--- src/rtl/max7219_pkg.sv ---
// rtl/max7219_pkg.sv - register map, FSM states and init command list for the MAX7219 chain driver
package max7219_pkg;

  // MAX7219 register addresses
  localparam logic [7:0] REG_DECODE     = 8'h09;
  localparam logic [7:0] REG_INTENSITY  = 8'h0A;
  localparam logic [7:0] REG_SCAN_LIMIT = 8'h0B;
  localparam logic [7:0] REG_SHUTDOWN   = 8'h0C;
  localparam logic [7:0] REG_TEST       = 8'h0F;

  // Top-level FSM states
  localparam logic [2:0] ST_INIT   = 3'd0;
  localparam logic [2:0] ST_SNAP   = 3'd1;
  localparam logic [2:0] ST_ROW    = 3'd2;
  localparam logic [2:0] ST_CHECK  = 3'd3;
  localparam logic [2:0] ST_INTENS = 3'd4;
  localparam logic [2:0] ST_SHUT   = 3'd5;

  localparam int INIT_LEN = 5;

  // Power-up command list: shutdown, decode, scan limit, intensity, test
  function automatic logic [15:0] init_word(input logic [2:0] idx, input logic blank,
                                            input logic [3:0] intens);
    case (idx)
      3'd0:    return {REG_SHUTDOWN, 7'b0, ~blank};
      3'd1:    return {REG_DECODE, 8'h00};
      3'd2:    return {REG_SCAN_LIMIT, 8'h07};
      3'd3:    return {REG_INTENSITY, 4'h0, intens};
      default: return {REG_TEST, 8'h00};
    endcase
  endfunction

  // Digit/row registers start at address 1
  function automatic logic [7:0] row_addr(input logic [2:0] r);
    return {5'b0, r} + 8'd1;
  endfunction

endpackage

--- src/rtl/spi_frame_tx.sv ---
// rtl/spi_frame_tx.sv - shifts one CS-framed word MSB first with a fixed CS-high gap afterwards
module spi_frame_tx #(
  parameter int WIDTH   = 64,
  parameter int CLK_DIV = 4
) (
  input  logic             clk,
  input  logic             rst,
  input  logic             start,
  input  logic [WIDTH-1:0] word,
  output logic             done,
  output logic             sdo,
  output logic             cs_n,
  output logic             sck
);

  localparam int BW = $clog2(WIDTH);
  localparam int DW = $clog2(2 * CLK_DIV);

  localparam logic [1:0] TX_IDLE  = 2'd0;
  localparam logic [1:0] TX_SHIFT = 2'd1;
  localparam logic [1:0] TX_GAP   = 2'd2;

  localparam logic [DW-1:0] DIV_RISE = DW'(CLK_DIV - 1);
  localparam logic [DW-1:0] DIV_END  = DW'(2 * CLK_DIV - 1);
  localparam logic [DW-1:0] GAP_END  = DW'(2 * CLK_DIV - 2);
  localparam logic [BW-1:0] LAST_BIT = BW'(WIDTH - 1);

  logic [1:0]       st;
  logic [DW-1:0]    div;
  logic [BW-1:0]    bit_cnt;
  logic [WIDTH-1:0] sh;

  // The shift register drains to zero, so data idles low between frames
  assign sdo  = sh[WIDTH-1];
  // Asserted in the cycle before CS rises so the caller can update on the same edge
  assign done = (st == TX_SHIFT) && (div == DIV_END) && (bit_cnt == LAST_BIT);

  // Bit timing: CLK_DIV cycles sck low, CLK_DIV high, next bit on the falling edge
  always_ff @(posedge clk) begin
    if (rst) begin
      st      <= TX_IDLE;
      div     <= '0;
      bit_cnt <= '0;
      sh      <= '0;
      cs_n    <= 1'b1;
      sck     <= 1'b0;
    end else begin
      case (st)
        TX_IDLE: begin
          if (start) begin
            st      <= TX_SHIFT;
            sh      <= word;
            div     <= '0;
            bit_cnt <= '0;
            cs_n    <= 1'b0;
            sck     <= 1'b0;
          end
        end
        TX_SHIFT: begin
          if (div == DIV_RISE) begin
            sck <= 1'b1;
            div <= div + 1'b1;
          end else if (div == DIV_END) begin
            sck <= 1'b0;
            div <= '0;
            sh  <= {sh[WIDTH-2:0], 1'b0};
            if (bit_cnt == LAST_BIT) begin
              cs_n <= 1'b1;
              st   <= TX_GAP;
            end else begin
              bit_cnt <= bit_cnt + 1'b1;
            end
          end else begin
            div <= div + 1'b1;
          end
        end
        TX_GAP: begin
          // Return to idle one cycle early so the next CS fall lands after 2*CLK_DIV
          if (div == GAP_END) st <= TX_IDLE;
          else                div <= div + 1'b1;
        end
        default: st <= TX_IDLE;
      endcase
    end
  end

endmodule

--- src/rtl/max7219_chain.sv ---
// rtl/max7219_chain.sv - init, snapshot refresh and intensity/blank upkeep for a MAX7219 daisy chain
module max7219_chain
  import max7219_pkg::*;
#(
  parameter int NDEV          = 4,
  parameter int CLK_DIV       = 4,
  parameter int INTENSITY_RST = 8,
  parameter int REINIT_BITS   = 10
) (
  input  logic              clk,
  input  logic              rst,
  input  logic [64*NDEV-1:0] data,
  input  logic [3:0]        intensity,
  input  logic              blank,
  output logic              busy,
  output logic              refresh_done,
  output logic              leds_out,
  output logic              leds_cs,
  output logic              leds_clk
);

  localparam int FW = 16 * NDEV;

  logic [2:0]             state;
  logic [2:0]             init_idx;
  logic [2:0]             row;
  logic [REINIT_BITS-1:0] refresh_cnt;
  logic [64*NDEV-1:0]     snap;
  logic [3:0]             init_int;
  logic [3:0]             rec_int;
  logic                   init_blank;
  logic                   rec_blank;
  logic [7:0]             cmd_val;
  logic [FW-1:0]          frame;
  logic                   tx_start;
  logic                   tx_done;

  // The transmitter only accepts start when idle, so holding it high is safe
  assign tx_start = (state == ST_INIT) || (state == ST_ROW) ||
                    (state == ST_SHUT) || (state == ST_INTENS);

  // Frame word: device NDEV-1 occupies the MSBs and is therefore shifted first
  always_comb begin
    frame = '0;
    for (int d = 0; d < NDEV; d++) begin
      case (state)
        ST_INIT:   frame[d*16 +: 16] = init_word(init_idx, init_blank, init_int);
        ST_ROW:    frame[d*16 +: 16] = {row_addr(row), snap[d*64 + int'(row)*8 +: 8]};
        ST_SHUT:   frame[d*16 +: 16] = {REG_SHUTDOWN, cmd_val};
        ST_INTENS: frame[d*16 +: 16] = {REG_INTENSITY, cmd_val};
        default:   frame[d*16 +: 16] = 16'h0000;
      endcase
    end
  end

  // Coherent copy of the LED bits, taken once per refresh
  always_ff @(posedge clk) begin
    if (!rst && state == ST_SNAP) snap <= data;
  end

  // Sequencer: init list, 8 row frames, then decide on re-init / shutdown / intensity
  always_ff @(posedge clk) begin
    if (rst) begin
      state        <= ST_INIT;
      init_idx     <= '0;
      row          <= '0;
      refresh_cnt  <= '0;
      busy         <= 1'b1;
      refresh_done <= 1'b0;
      init_int     <= 4'(INTENSITY_RST);
      init_blank   <= blank;
      rec_int      <= 4'(INTENSITY_RST);
      rec_blank    <= 1'b0;
      cmd_val      <= '0;
    end else begin
      refresh_done <= 1'b0;
      case (state)
        ST_INIT: begin
          if (tx_done) begin
            if (init_idx == 3'(INIT_LEN - 1)) begin
              busy      <= 1'b0;
              rec_int   <= init_int;
              rec_blank <= init_blank;
              state     <= ST_SNAP;
            end else begin
              init_idx <= init_idx + 1'b1;
            end
          end
        end
        ST_SNAP: begin
          row   <= '0;
          state <= ST_ROW;
        end
        ST_ROW: begin
          if (tx_done) begin
            if (row == 3'd7) begin
              refresh_done <= 1'b1;
              refresh_cnt  <= refresh_cnt + 1'b1;
              state        <= ST_CHECK;
            end else begin
              row <= row + 1'b1;
            end
          end
        end
        ST_CHECK: begin
          if (refresh_cnt == '0) begin
            init_idx   <= '0;
            init_int   <= intensity;
            init_blank <= blank;
            busy       <= 1'b1;
            state      <= ST_INIT;
          end else if (blank != rec_blank) begin
            cmd_val <= {7'b0, ~blank};
            state   <= ST_SHUT;
          end else if (intensity != rec_int) begin
            cmd_val <= {4'b0, intensity};
            state   <= ST_INTENS;
          end else begin
            state <= ST_SNAP;
          end
        end
        ST_SHUT: begin
          if (tx_done) begin
            rec_blank <= ~cmd_val[0];
            state     <= ST_CHECK;
          end
        end
        ST_INTENS: begin
          if (tx_done) begin
            rec_int <= cmd_val[3:0];
            state   <= ST_CHECK;
          end
        end
        default: state <= ST_INIT;
      endcase
    end
  end

  spi_frame_tx #(
    .WIDTH   (FW),
    .CLK_DIV (CLK_DIV)
  ) u_tx (
    .clk   (clk),
    .rst   (rst),
    .start (tx_start),
    .word  (frame),
    .done  (tx_done),
    .sdo   (leds_out),
    .cs_n  (leds_cs),
    .sck   (leds_clk)
  );

endmodule

--- config.mk ---
export PLATFORM = ihp-sg13g2
export DESIGN_NAME = max7219_chain
export DESIGN_NICKNAME = d
export VERILOG_FILES = /design/src/rtl/max7219_pkg.sv /design/src/rtl/spi_frame_tx.sv /design/src/rtl/max7219_chain.sv
export SDC_FILE = /design/constraint.sdc
export NUM_CORES = 1
export LEC_CHECK = 0
export ABC_AREA = 1
export ABC_CLOCK_PERIOD_IN_PS = 2800
export BUFFER_PORTS_ARGS = -buffer_cell sg13g2_buf_4
export CORE_MARGIN = 20
export CORE_UTILIZATION = 55
export DETAILED_ROUTE_END_ITERATION = 12
export PLACE_DENSITY_LB_ADDON = 0.25
export SLEW_MARGIN = 10
export SYNTH_ARGS = -nofsm -noshare
export SYNTH_HDL_FRONTEND = slang
export SYNTH_SLANG_ARGS = --single-unit
--- constraint.sdc ---
create_clock -name clk -period 2.8 [get_ports clk]
set_clock_uncertainty 0.1 [all_clocks]
set_input_delay 0.14 -clock clk [delete_from_list [all_inputs] [get_ports clk]]
set_output_delay 0.14 -clock clk [all_outputs]
set_load 0.02 [all_outputs]
# Word level (Yosys, flattened, before mapping)

Cells that the tools add are included.

Memories: 0
Input bits: 263
Memory bits (writable): 0
Logic and storage cells: 178
Bits in registers: 372
Output and inout port bits: 5
Latch bits: 0
ROM bits: 0

Reduce and logical (&&, ||, !) cells: 38
Multiplexer cells: 67
Div/mod/pow operators: 0
Bitwise logic cells: 6
Magnitude comparators: 0
Shifts and indexed selects: 4
Add/sub/neg operators: 9
$mul: 0
Equality and inequality tests: 36

Operator list:

| cell                                                             | number |
|---|---|
| 256-bit by 10-bit indexed part select with 8-bit output          | 2 |
| 256-bit by 7-bit indexed part select with 8-bit output           | 1 |
| 256-bit by 9-bit indexed part select with 8-bit output           | 1 |
| 64-bit two-way mux                                               | 3 |
| 16-bit one-hot mux with 4 select lines                           | 3 |
| 64-bit one-hot mux with 2 select lines                           | 1 |
| 3-bit two-way mux                                                | 17 |
| 12-bit one-hot mux with 4 select lines                           | 1 |
| 11-bit one-hot mux with 4 select lines                           | 1 |
| 2-bit != test (second input constant)                            | 13 |
| 6-bit two-way mux                                                | 4 |
| 4-bit AND reduction                                              | 5 |
| 5-bit AND reduction                                              | 4 |
| 8-bit by 6-bit adder with 9-bit output (first input constant)    | 2 |
| 3-bit == test (second input constant)                            | 6 |
| 1-bit two-way mux                                                | 16 |
| 8-bit two-way mux                                                | 2 |
| 2-bit nonzero test                                               | 8 |
| 3-bit by 2-bit == test with 1-bit output (second input constant) | 5 |
| 3-bit one-hot mux with 5 select lines                            | 1 |
| 3-bit AND reduction                                              | 5 |
| 4-bit two-way mux                                                | 3 |
| 3-bit one-hot mux with 2 select lines                            | 2 |
| 6-bit one-hot mux with 2 select lines                            | 1 |
| 29 further kinds                                                 | 53 |

# Depth between registers and ports, before layout

Gate-level depths: netlist (run 1).

Word-level depth: 6
Mapped depth: 13

# Modules after synthesis

From an unflattened synthesis (run 1), not the netlist that was laid out.

Cells, all modules: 1,718
Area total of the unflattened synthesis: 32,465.4 sq um

Modules (own cells, without submodules):

| module        | area an instance (sq um) | sequential area each (sq um) | times used | cells each |
|---|---|---|---|---|
| max7219_chain | 25,186.0                 | 14,255.7                     | 1          | 1,258 |
| spi_frame_tx  | 7,279.4                  | 3,772.1                      | 1          | 460 |

# Worst setup path before layout (run 1)

Ideal clock, no wire load.

Path kind: register to register
Start point: register state[2]
End point: register u_tx.sh[38]
Setup slack: 1,625 ps
Cell stages (with the launch flop): 13
Data required time: 2,576 ps
Arrival: 952 ps
Cells stage by stage: dfrbpq_1 -> buf_8 -> inv_4 -> nor2_2 -> a21oi_2 -> a21oi_2 -> nand2_2 -> buf_8 -> inv_4 -> buf_8 -> buf_8 -> o21ai_1 -> a21oi_1

Longest elaborated chain between the ends: 6
Elaborated cells on any way between the ends: 12
Classes of those cells: 4 x eq/ne; 3 x mux; 5 x reduce/logical

RTL lines:

| element                                                                       | RTL line                                 | text |
|---|---|---|
| start: declaration                                                            | max7219_chain.sv:24                      | `logic [2:0] state;` |
| start signal: assignment                                                      | max7219_chain.sv:64                      | `state <= ST_INIT;` |
| start signal: assignment                                                      | max7219_chain.sv:84                      | `state <= ST_SNAP;` |
| start signal: assignment                                                      | max7219_chain.sv:92                      | `state <= ST_ROW;` |
| 3-bit by 2-bit == test with 1-bit output or 3-bit logical NOT (tied branches) | max7219_chain.sv:39, max7219_chain.sv:46 |  |
| 1-bit logical OR (2 in series)                                                | max7219_chain.sv:39                      | `assign tx_start = (state == ST_INIT) \|\| (state == ST_ROW) \|\|` |
| 1-bit logical OR                                                              | max7219_chain.sv:40                      | `(state == ST_SHUT) \|\| (state == ST_INTENS);` |
| 2-bit != test (no line)                                                       | --                                       |  |
| 4-bit AND reduction (no line)                                                 | --                                       |  |
| end signal: assignment                                                        | spi_frame_tx.sv:52                       | `sh <= word;` |
| end signal: assignment                                                        | spi_frame_tx.sv:66                       | `sh <= {sh[WIDTH-2:0], 1'b0};` |
| end: declaration                                                              | spi_frame_tx.sv:31                       | `logic [WIDTH-1:0] sh;` |

Several ways; a longest one is shown, not always the timed one. The select of a mux whose other input is x is not followed.
A chain may end at the register's enable or synchronous reset.

# Final worst setup path (run 1)

Start point: register state[0]
End point: register snap[141]

Longest elaborated chain between the ends: 2

RTL lines:

| element                                  | RTL line            | text |
|---|---|---|
| 3-bit by 1-bit == test with 1-bit output | max7219_chain.sv:58 | `if (!rst && state == ST_SNAP) snap <= data;` |
| 1-bit logical AND                        | max7219_chain.sv:58 |  |
| end signal: assignment                   | max7219_chain.sv:58 |  |
| end: declaration                         | max7219_chain.sv:28 | `logic [64*NDEV-1:0] snap;` |

No other way between the ends.

==> summary.txt, run 1 <==
Synth
  • Yosys warnings: 1
  • Mapped Cells: 1,907
  • Syn Area/Cell: roughly 17 µm²
  • Yosys cell types: 28
  • Post-synthesis sequential area ratio: around 55%
  • #FFs+latches synth: between 300 and 400
  • Mapped cell area: 32,600 µm²

Place
  • Post-DP HPWL: between 60,000 and 70,000 µm
  • Routability congestion estimate: ~0.60
  • Port Buffers: between 200 and 300

Floorplan
  • Die Ht: 283 µm
  • Core area: about 58,000 µm²
  • I/O pin total: approximately 270
  • Starting Density: between 50% and 60%
  • # Taps: 0
  • Row cnt: 63
  • DIE AREA: 80,300 µm²
  • Die Width: approximately 280 µm

Detailed routing
  • Drt first pass iters: 5
  • Routed WL: around 88,000 µm
  • Detailed-route DRC error count: 0
  • WL/cell: 30.2 µm
  • DRT antenna net count: 0
  • Via count: between 15,000 and 20,000
  • Detailed Route Iter0 Violations: about 1,100
  • Via/cell ratio: a little under 6

Global routing
  • Antenna violations before repair: 0
  • Largest net degree at the start of global routing: 9
  • Grt ovf: 0
  • First-pass GRT wire length: around 130,000 µm
  • Vias in the first global route: roughly 17,000
  • All-Layer GR Usage: roughly 14%

Clock network
  • TritonCTS clock tree: built
  • Clock slew at reported path FFs: ~0.030 ns
  • Clock latency on the worst-skew pair: between 0.3 and 0.4 ns
  • H-tree levels: 3
  • Root Driver: buf_8
  • CTS Buf Count: 55
  • Bufs on Longest Clock Path: 3
  • Clock Sinks: roughly 370

Timing
  • Max-slew headroom: about 73%
  • Worst-margin pin slew: ~0.68 ns
  • # setup viols final: 0
  • Slew Viols, Final: 0
  • Fin Setup TNS: 0 ns
  • Minimum clock period after layout: ~2 ns
  • Max-fanout violation count: 0
  • Period utilization: 72.0%
  • RSZ-0062 raised after global routing: false
  • F_max: 496 MHz
  • Hold Vio Cnt, Final: 0

Cells and area
  • FILL cells: between 2,000 and 2,500
  • Diode count: 0
  • Area grow syn2layout: 40.2%
  • Post-layout net count: around 3,200
  • Share of cells above drive strength 1: between 10% and 20%
  • Most frequent cells in the layout: 368 x dfrbpq_1, 368 x tiehi, 295 x a21oi_1

Worst setup path
  • Critical Path End Type: flip-flop
  • WP data arrival: between 2 and 2.5 ns
  • Crit start category: flip-flop
  • Crit path max fanout: 8
  • Critical path class: reg -> reg
  • Worst EP required: around 2.8 ns

Pwr
  • Max rail drop VDD: between 0.007 and 0.008 V
  • PwrDens: 328 nW/µm²
  • Pwr Total: 15,000 µW
  • Leak pwr: about 1.2 µW

Worst hold path
  • Hold Crit Class: in -> reg

Outcome
  • Status: finished, final reports clean

Run
  • Maxcap violations: 0
-- area by class of cell --
cell class | instances | area [µm²] | area share (%)
multi-input cells | 1250 | 12200 | 26.8
tie cells | 368 | 2670 | 5.85
repair buffers | 705 | 9450 | 20.7
clock buffers | 57 | 2390 | 5.23
inverters | 156 | 885 | 1.94
flip-flops and latches | 368 | 18000 | 39.5
-- synth_stat cells, drive strengths merged --
| cell type | instances | share of area (%) |
|---|---|---|
| nand3 | 139 | 3.9 |
| a21oi | 302 | 8.5 |
| nor4 | 1 | 0.033 |
| and2 | 3 | 0.084 |
| nor2 | 207 | 4.7 |
| mux2 | 170 | 9.5 |
| buf | 132 | 4.3 |
| xnor2 | 3 | 0.13 |
| inv | 156 | 2.7 |
| tiehi | 1 | 0.022 |
| nor3 | 40 | 1.1 |
| nand2b | 18 | 0.50 |
| nor2b | 21 | 0.62 |
| and3 | 1 | 0.039 |
| nand2 | 233 | 5.3 |
| a22oi | 12 | 0.40 |
| xor2 | 3 | 0.13 |
| o21ai | 97 | 2.7 |
| dfrbpq | 368 | 55 |
-- report_power, final --
| part | total [µW] | switching (µW) | internal [µW] |
|---|---|---|---|
| Clock | 4280 | 1570 | 2710 |
| Sequential | 8430 | 322 | 8110 |
| Combinational | 2280 | 1300 | 978 |
| Total | 15000 | 3190 | 11800 |
-- cells by family (layout without fill, tap and decap cells) --
family	count (synthesis)	in the layout	synth area share, %
buffers and inverters	288	918	7.05
other	1	368	0.0223
AND/OR/NAND/NOR	663	663	16.2
XOR/XNOR	6	6	0.267
flip-flops	368	368	55.3
multiplexers	170	170	9.47
AO/OA/AOI/OAI	411	411	11.6
-- path summary, 6_finish.rpt --
| kind | from | endpoint | slack [ns] | cells after the start |
|---|---|---|---|---|
| worst max-delay path | state[0]$_SDFFE_PP0P_ | snap[141]$_DFFE_PP_ | 0.79 | 7 |
| worst min-delay path | rst | u_tx.bit_cnt[4]$_SDFFE_PP0P_ | 0.07 | 3 |
| worst max register to register | state[0]$_SDFFE_PP0P_ | snap[141]$_DFFE_PP_ | 0.79 | 7 |
| worst min register to register | snap[209]$_DFFE_PP_ | snap[209]$_DFFE_PP_ | 0.20 | 2 |
-- stage by stage --
stage,std cells,util [%],area (µm²),hold WS (ns),setup WS (ns)
after detailed placement,2586,67.5,39000,0.185,0.838
after global placement,2586,67.5,39000,0.178,0.926
after CTS,2904,79.0,45700,0.0432,0.830
final,2904,79.0,45700,0.0667,0.785
after floorplan,2274,-,35200,0.152,1.62
after global routing,2904,79.0,45700,0.0441,0.659
-- registers in the layout, summed over array words and instances (netlist names) --
name	count
u_tx.div	3
u_tx.st	2
refresh_cnt	10
cmd_val	4
rec_int	4
init_int	4
init_blank	1
u_tx.bit_cnt	6
u_tx.sck	1
row	3
init_idx	3
state	3
snap	256
rec_blank	1
u_tx.cs_n	1
refresh_done	1
busy	1
u_tx.sh	64
-- layer usage --
metal,up-vias,track usage [%],wire [µm]
Metal4,2,1.67,7080
Metal2,7991,38.8,47600
Metal3,777,18.4,33100
Metal1,8266,-,-
Metal5,-,0,1
-- critical path, stage by stage, from the launching register on --
cell      delay [ns]
dfrbpq_1        0.21
inv_2           0.08
nor3_1          0.17
nand2_1         0.44
buf_4           0.21
buf_1           0.15
buf_1           0.20
a21oi_1         0.26
-- repair_timing --
action / 4_1_cts / 5_1_grt
setup endpoints to repair: 0 / 0
hold buffers: 261 / 0
gates resized for setup: 0 / 0
endpoints found under the hold margin: 264 / 0
setup buffers: 0 / 0
No activity file was read; power rests on OpenSTA's default activity.
==> run 2, diff against run 1 <==
--- a/config.mk
+++ b/config.mk
@@ -5,8 +5,8 @@
 export SDC_FILE = /design/constraint.sdc
 export NUM_CORES = 1
 export LEC_CHECK = 0
-export ABC_AREA = 1
-export ABC_CLOCK_PERIOD_IN_PS = 2800
+export ABC_AREA = 0
+export ABC_CLOCK_PERIOD_IN_PS = 2100
 export BUFFER_PORTS_ARGS = -buffer_cell sg13g2_buf_4
 export CORE_MARGIN = 20
 export CORE_UTILIZATION = 55
==> constraint.sdc (replaced) <==
create_clock -name clk -period 2.1 [get_ports clk]
set_clock_uncertainty 0.1 [all_clocks]
set_input_delay 0.105 -clock clk [delete_from_list [all_inputs] [get_ports clk]]
set_output_delay 0.105 -clock clk [all_outputs]
set_load 0.02 [all_outputs]
==> run 2 against run 1 <==
Register-to-register slack got worse by 0.48 ns. Largest cell class unchanged. Maximum frequency increased by 12%. Non-clock buffer count increased by 8.
==> summary.txt, run 2 <==
Outcome
  • Status: finished, final reports clean

Cells and area
  • Register area: 18,000 µm² (unchanged)
  • Top Registers: snap: 256 flops, u_tx.sh: 64 flops, refresh_cnt: 10 flops
  • Share of cells above drive strength 1: 13.9% (+1.3 points)
  • Most frequent cells in the layout: 368 x dfrbpq_1, 368 x tiehi, 270 x buf_4
  • Area grow syn2layout: 38.8%
  • Largest register FFs: 256 (unchanged)
  • FILL cells: 2,037 (-3.8%)
  • Diode count: 0 (unchanged)
  • Top reg by flops: snap
  • Post-layout net count: 2,863 (-9.6%)
  • Fin cells: 2,600 (-10%)
  • Multi-input logic area: 12,600 µm² (+3.1%)

Synth
  • Synth top area share: 55.1% (-0.23 points)
  • Yosys warnings: 1 (unchanged)
  • Count leader, synth: dfrbpq_1
  • Mapped Cells: 1,608 (-16%)
  • #FFs+latches synth: 368 (unchanged)
  • Yosys cell types: 37 (+32%)
  • Syn Area/Cell: 20.3 µm² (+19%)
  • Synth area leader: dfrbpq_1
  • Post-synthesis sequential area ratio: 55.1% (-0.23 points)
  • Top cells by area, synth: dfrbpq_1 55%, mux2_1 15%, o21ai_1 4.7%, nand2b_1 4.0%, a21oi_1 3.1%
  • Ys flop type: dfrbpq_1
  • Mapped cell area: 32,700 µm² (+0.43%)
  • Most frequent cells after synthesis: 368 x dfrbpq_1, 265 x mux2_1, 169 x o21ai_1

Worst setup path
  • Crit start category: flip-flop
  • Worst EP required: 2.20 ns (-0.64 ns)
  • Critical path class: reg -> reg
  • Crit path max fanout: 8 (unchanged)
  • Slowest stage delay, CP: 0.23 ns (-0.21 ns)
  • Slowest stage cell, crit path: dfrbpq_1
  • WP data arrival: 1.89 ns (-0.17 ns)
  • Cell Chain, Critical Path: buf_1, nand2b_2, nand3b_1, buf_1, buf_2, a221oi_1, a22oi_1, a21oi_1
  • Most common cell on crit path: buf_1
  • Critical Path End Type: flip-flop

Timing
  • F_max: 557 MHz (+12%)
  • Slew Viols, Final: 0 (unchanged)
  • Period utilization: 85.4% (+13 points)
  • Worst hold slack: 0.191 ns (+0.124 ns)
  • Max-fanout violation count: 0 (unchanged)
  • Minimum clock period after layout: 1.79 ns (-0.221 ns)
  • Worst-margin pin slew: 0.405 ns (-0.274 ns)
  • RSZ-0062 raised after global routing: false
  • # setup viols final: 0 (unchanged)
  • Hold Vio Cnt, Final: 0 (unchanged)
  • Max-slew headroom: 83.8% (+11 points)
  • Fin Setup TNS: 0 ns (unchanged)

Clock network
  • Clock latency on the worst-skew pair: 0.33 ns (about the same)
  • Clock slew at reported path FFs: 0.03 ns (about the same)
  • Clock Sinks: 368 (unchanged)
  • Root Driver: buf_8
  • Bufs on Longest Clock Path: 3 (unchanged)
  • H-tree levels: 3 (unchanged)
  • Hold buffer count at CTS: 262 (+0.38%)
  • Post-CTS Resized: 0 (unchanged)
  • CTS Buf Count: 55 (unchanged)
  • TritonCTS clock tree: built
  • Postcts setup bufs: 0 (unchanged)

Pwr
  • Comb power frac: 7.0% (-8.2 points)
  • Clock power share: 33.8% (+5.2 points)
  • PwrDens: 370 nW/µm² (+13%)
  • Int Pwr: 14,200 µW (+20%)
  • Sequential share of power: 59.1% (+2.9 points)
  • Switching power: 2670 µW (-16%)
  • Max rail drop VDD: 0.0105 V (+42%)
  • Leak pwr: 1.21 µW (+3.1%)
  • Sw Ratio: 15.9% (-5.4 points)

Floorplan
  • Die Width: 284 µm (+0.18%)
  • DIE AREA: 80,600 µm² (+0.37%)
  • Starting Density: 56.5% (+0.13 points)
  • I/O pin total: 268 (unchanged)
  • Core area: 58,000 µm² (+0.20%)
  • # Taps: 0 (unchanged)
  • Row cnt: 63 (unchanged)
  • Die Ht: 284 µm (+0.18%)

Detailed routing
  • WL/cell: 32.7 µm (+8.0%)
  • Drt first pass iters: 4 (-1)
  • Via/cell ratio: 6.15 (+4.8%)
  • DRT antenna net count: 0 (unchanged)
  • Routed WL: 85,000 µm (-3.3%)
  • Via count: 16,000 (-6.2%)
  • Detailed-route DRC error count: 0 (unchanged)
  • Detailed Route Iter0 Violations: 1,400 (+30%)

Worst hold path
  • Hold Crit Class: reg -> reg

Global routing
  • All-Layer GR Usage: 13.5% (-0.56 points)
  • Antenna violations before repair: 0 (unchanged)
  • First-pass GRT wire length: 125,000 µm (-3.4%)
  • Vias in the first global route: 16,000 (-4.6%)
  • Grt ovf: 0 (unchanged)
  • Largest net degree at the start of global routing: 9 (unchanged)

Place
  • Cell count after placement: 2,281 (-12%)
  • Routability congestion estimate: 0.568 (-4.7%)
  • Port Buffers: 267 (unchanged)
  • Post-DP HPWL: 55,500 µm (-7.7%)

Run
  • Maxcap violations: 0 (unchanged)
-- run 2: cell count changes in the layout (fill, tap and decap cells not counted), moves of 24 or more --
cell / change
mux2_1: +95
nand2b_1: +126
nand3_1: -92
nand2_1: -162
inv_1: -130
nor2_1: -156
a22oi_1: +54
o21ai_1: +72
a221oi_1: +24
nor3_1: -25
a21oi_1: -182
nand4_1: +26
-- run 2: power by group through the flow --
stage	logic, µW	clock network [µW]	registers (µW)
after floorplan	447	0	9950
final	1180	5690	9950
after CTS	1120	5630	9930
after global placement	783	0	9990
after detailed placement	797	0	10000
after global routing	1260	5920	9960
-- run 2: area by class of cell --
type | instances | area share [%]
multi-input combinational | 1080 | 27.8
inverter | 14 | 0.168
tie | 368 | 5.88
sequential | 368 | 39.7
timing repair buffer | 713 | 21.2
clock buffer | 57 | 5.26
-- run 2: final timing paths --
check             slack, ns                          from                      endpoint  depth (start not counted)
hold / removal         0.19  u_tx.bit_cnt[5]$_SDFFE_PP0P_  u_tx.bit_cnt[5]$_SDFFE_PP0P_                          2
setup reg to reg       0.31         state[1]$_SDFFE_PP0P_      u_tx.sh[53]$_SDFFE_PP0P_                          8
setup / recovery       0.31         state[1]$_SDFFE_PP0P_      u_tx.sh[53]$_SDFFE_PP0P_                          8
hold reg to reg        0.19  u_tx.bit_cnt[5]$_SDFFE_PP0P_  u_tx.bit_cnt[5]$_SDFFE_PP0P_                          2
-- run 2: through the flow --
stage	worst slack, ns	instance area [µm²]	power (µW)	util (%)
CTS	0.338	45400	16700	78.4
global placement	0.382	38700	10800	66.8
detailed placement	0.351	38800	10800	66.9
floorplan	0.790	35400	10400	-
global route	0.155	45400	17100	78.4
finish	0.306	45400	16800	78.4
-- run 2: logic make-up (layout without fill, tap and decap cells) --
logic type | Yosys count | after routing | share of synthesized area [%]
AND/OR/NAND/NOR | 404 | 404 | 11.2
AO/OA/AOI/OAI | 389 | 389 | 11.7
flip-flops | 368 | 368 | 55.1
buffers and inverters | 159 | 784 | 6.28
XOR/XNOR | 22 | 22 | 0.976
multiplexers | 265 | 265 | 14.7
other | 1 | 368 | 0.0222
-- run 2: worst max-delay path, delay by kind of cell (launching register included) --
family | cells | cell delay [ns]
flip-flops | 1 | 0.23
AO/OA/AOI/OAI | 3 | 0.44
buffers and inverters | 3 | 0.55
AND/OR/NAND/NOR | 2 | 0.34
-- run 2: layer usage --
layer / routed length (µm) / track usage [%] / up-vias
Metal5: 27 / 0 / -
Metal4: 5550 / 0.993 / 5
Metal3: 32400 / 18.2 / 692
Metal2: 46900 / 37.1 / 7634
Metal1: - / - / 7653
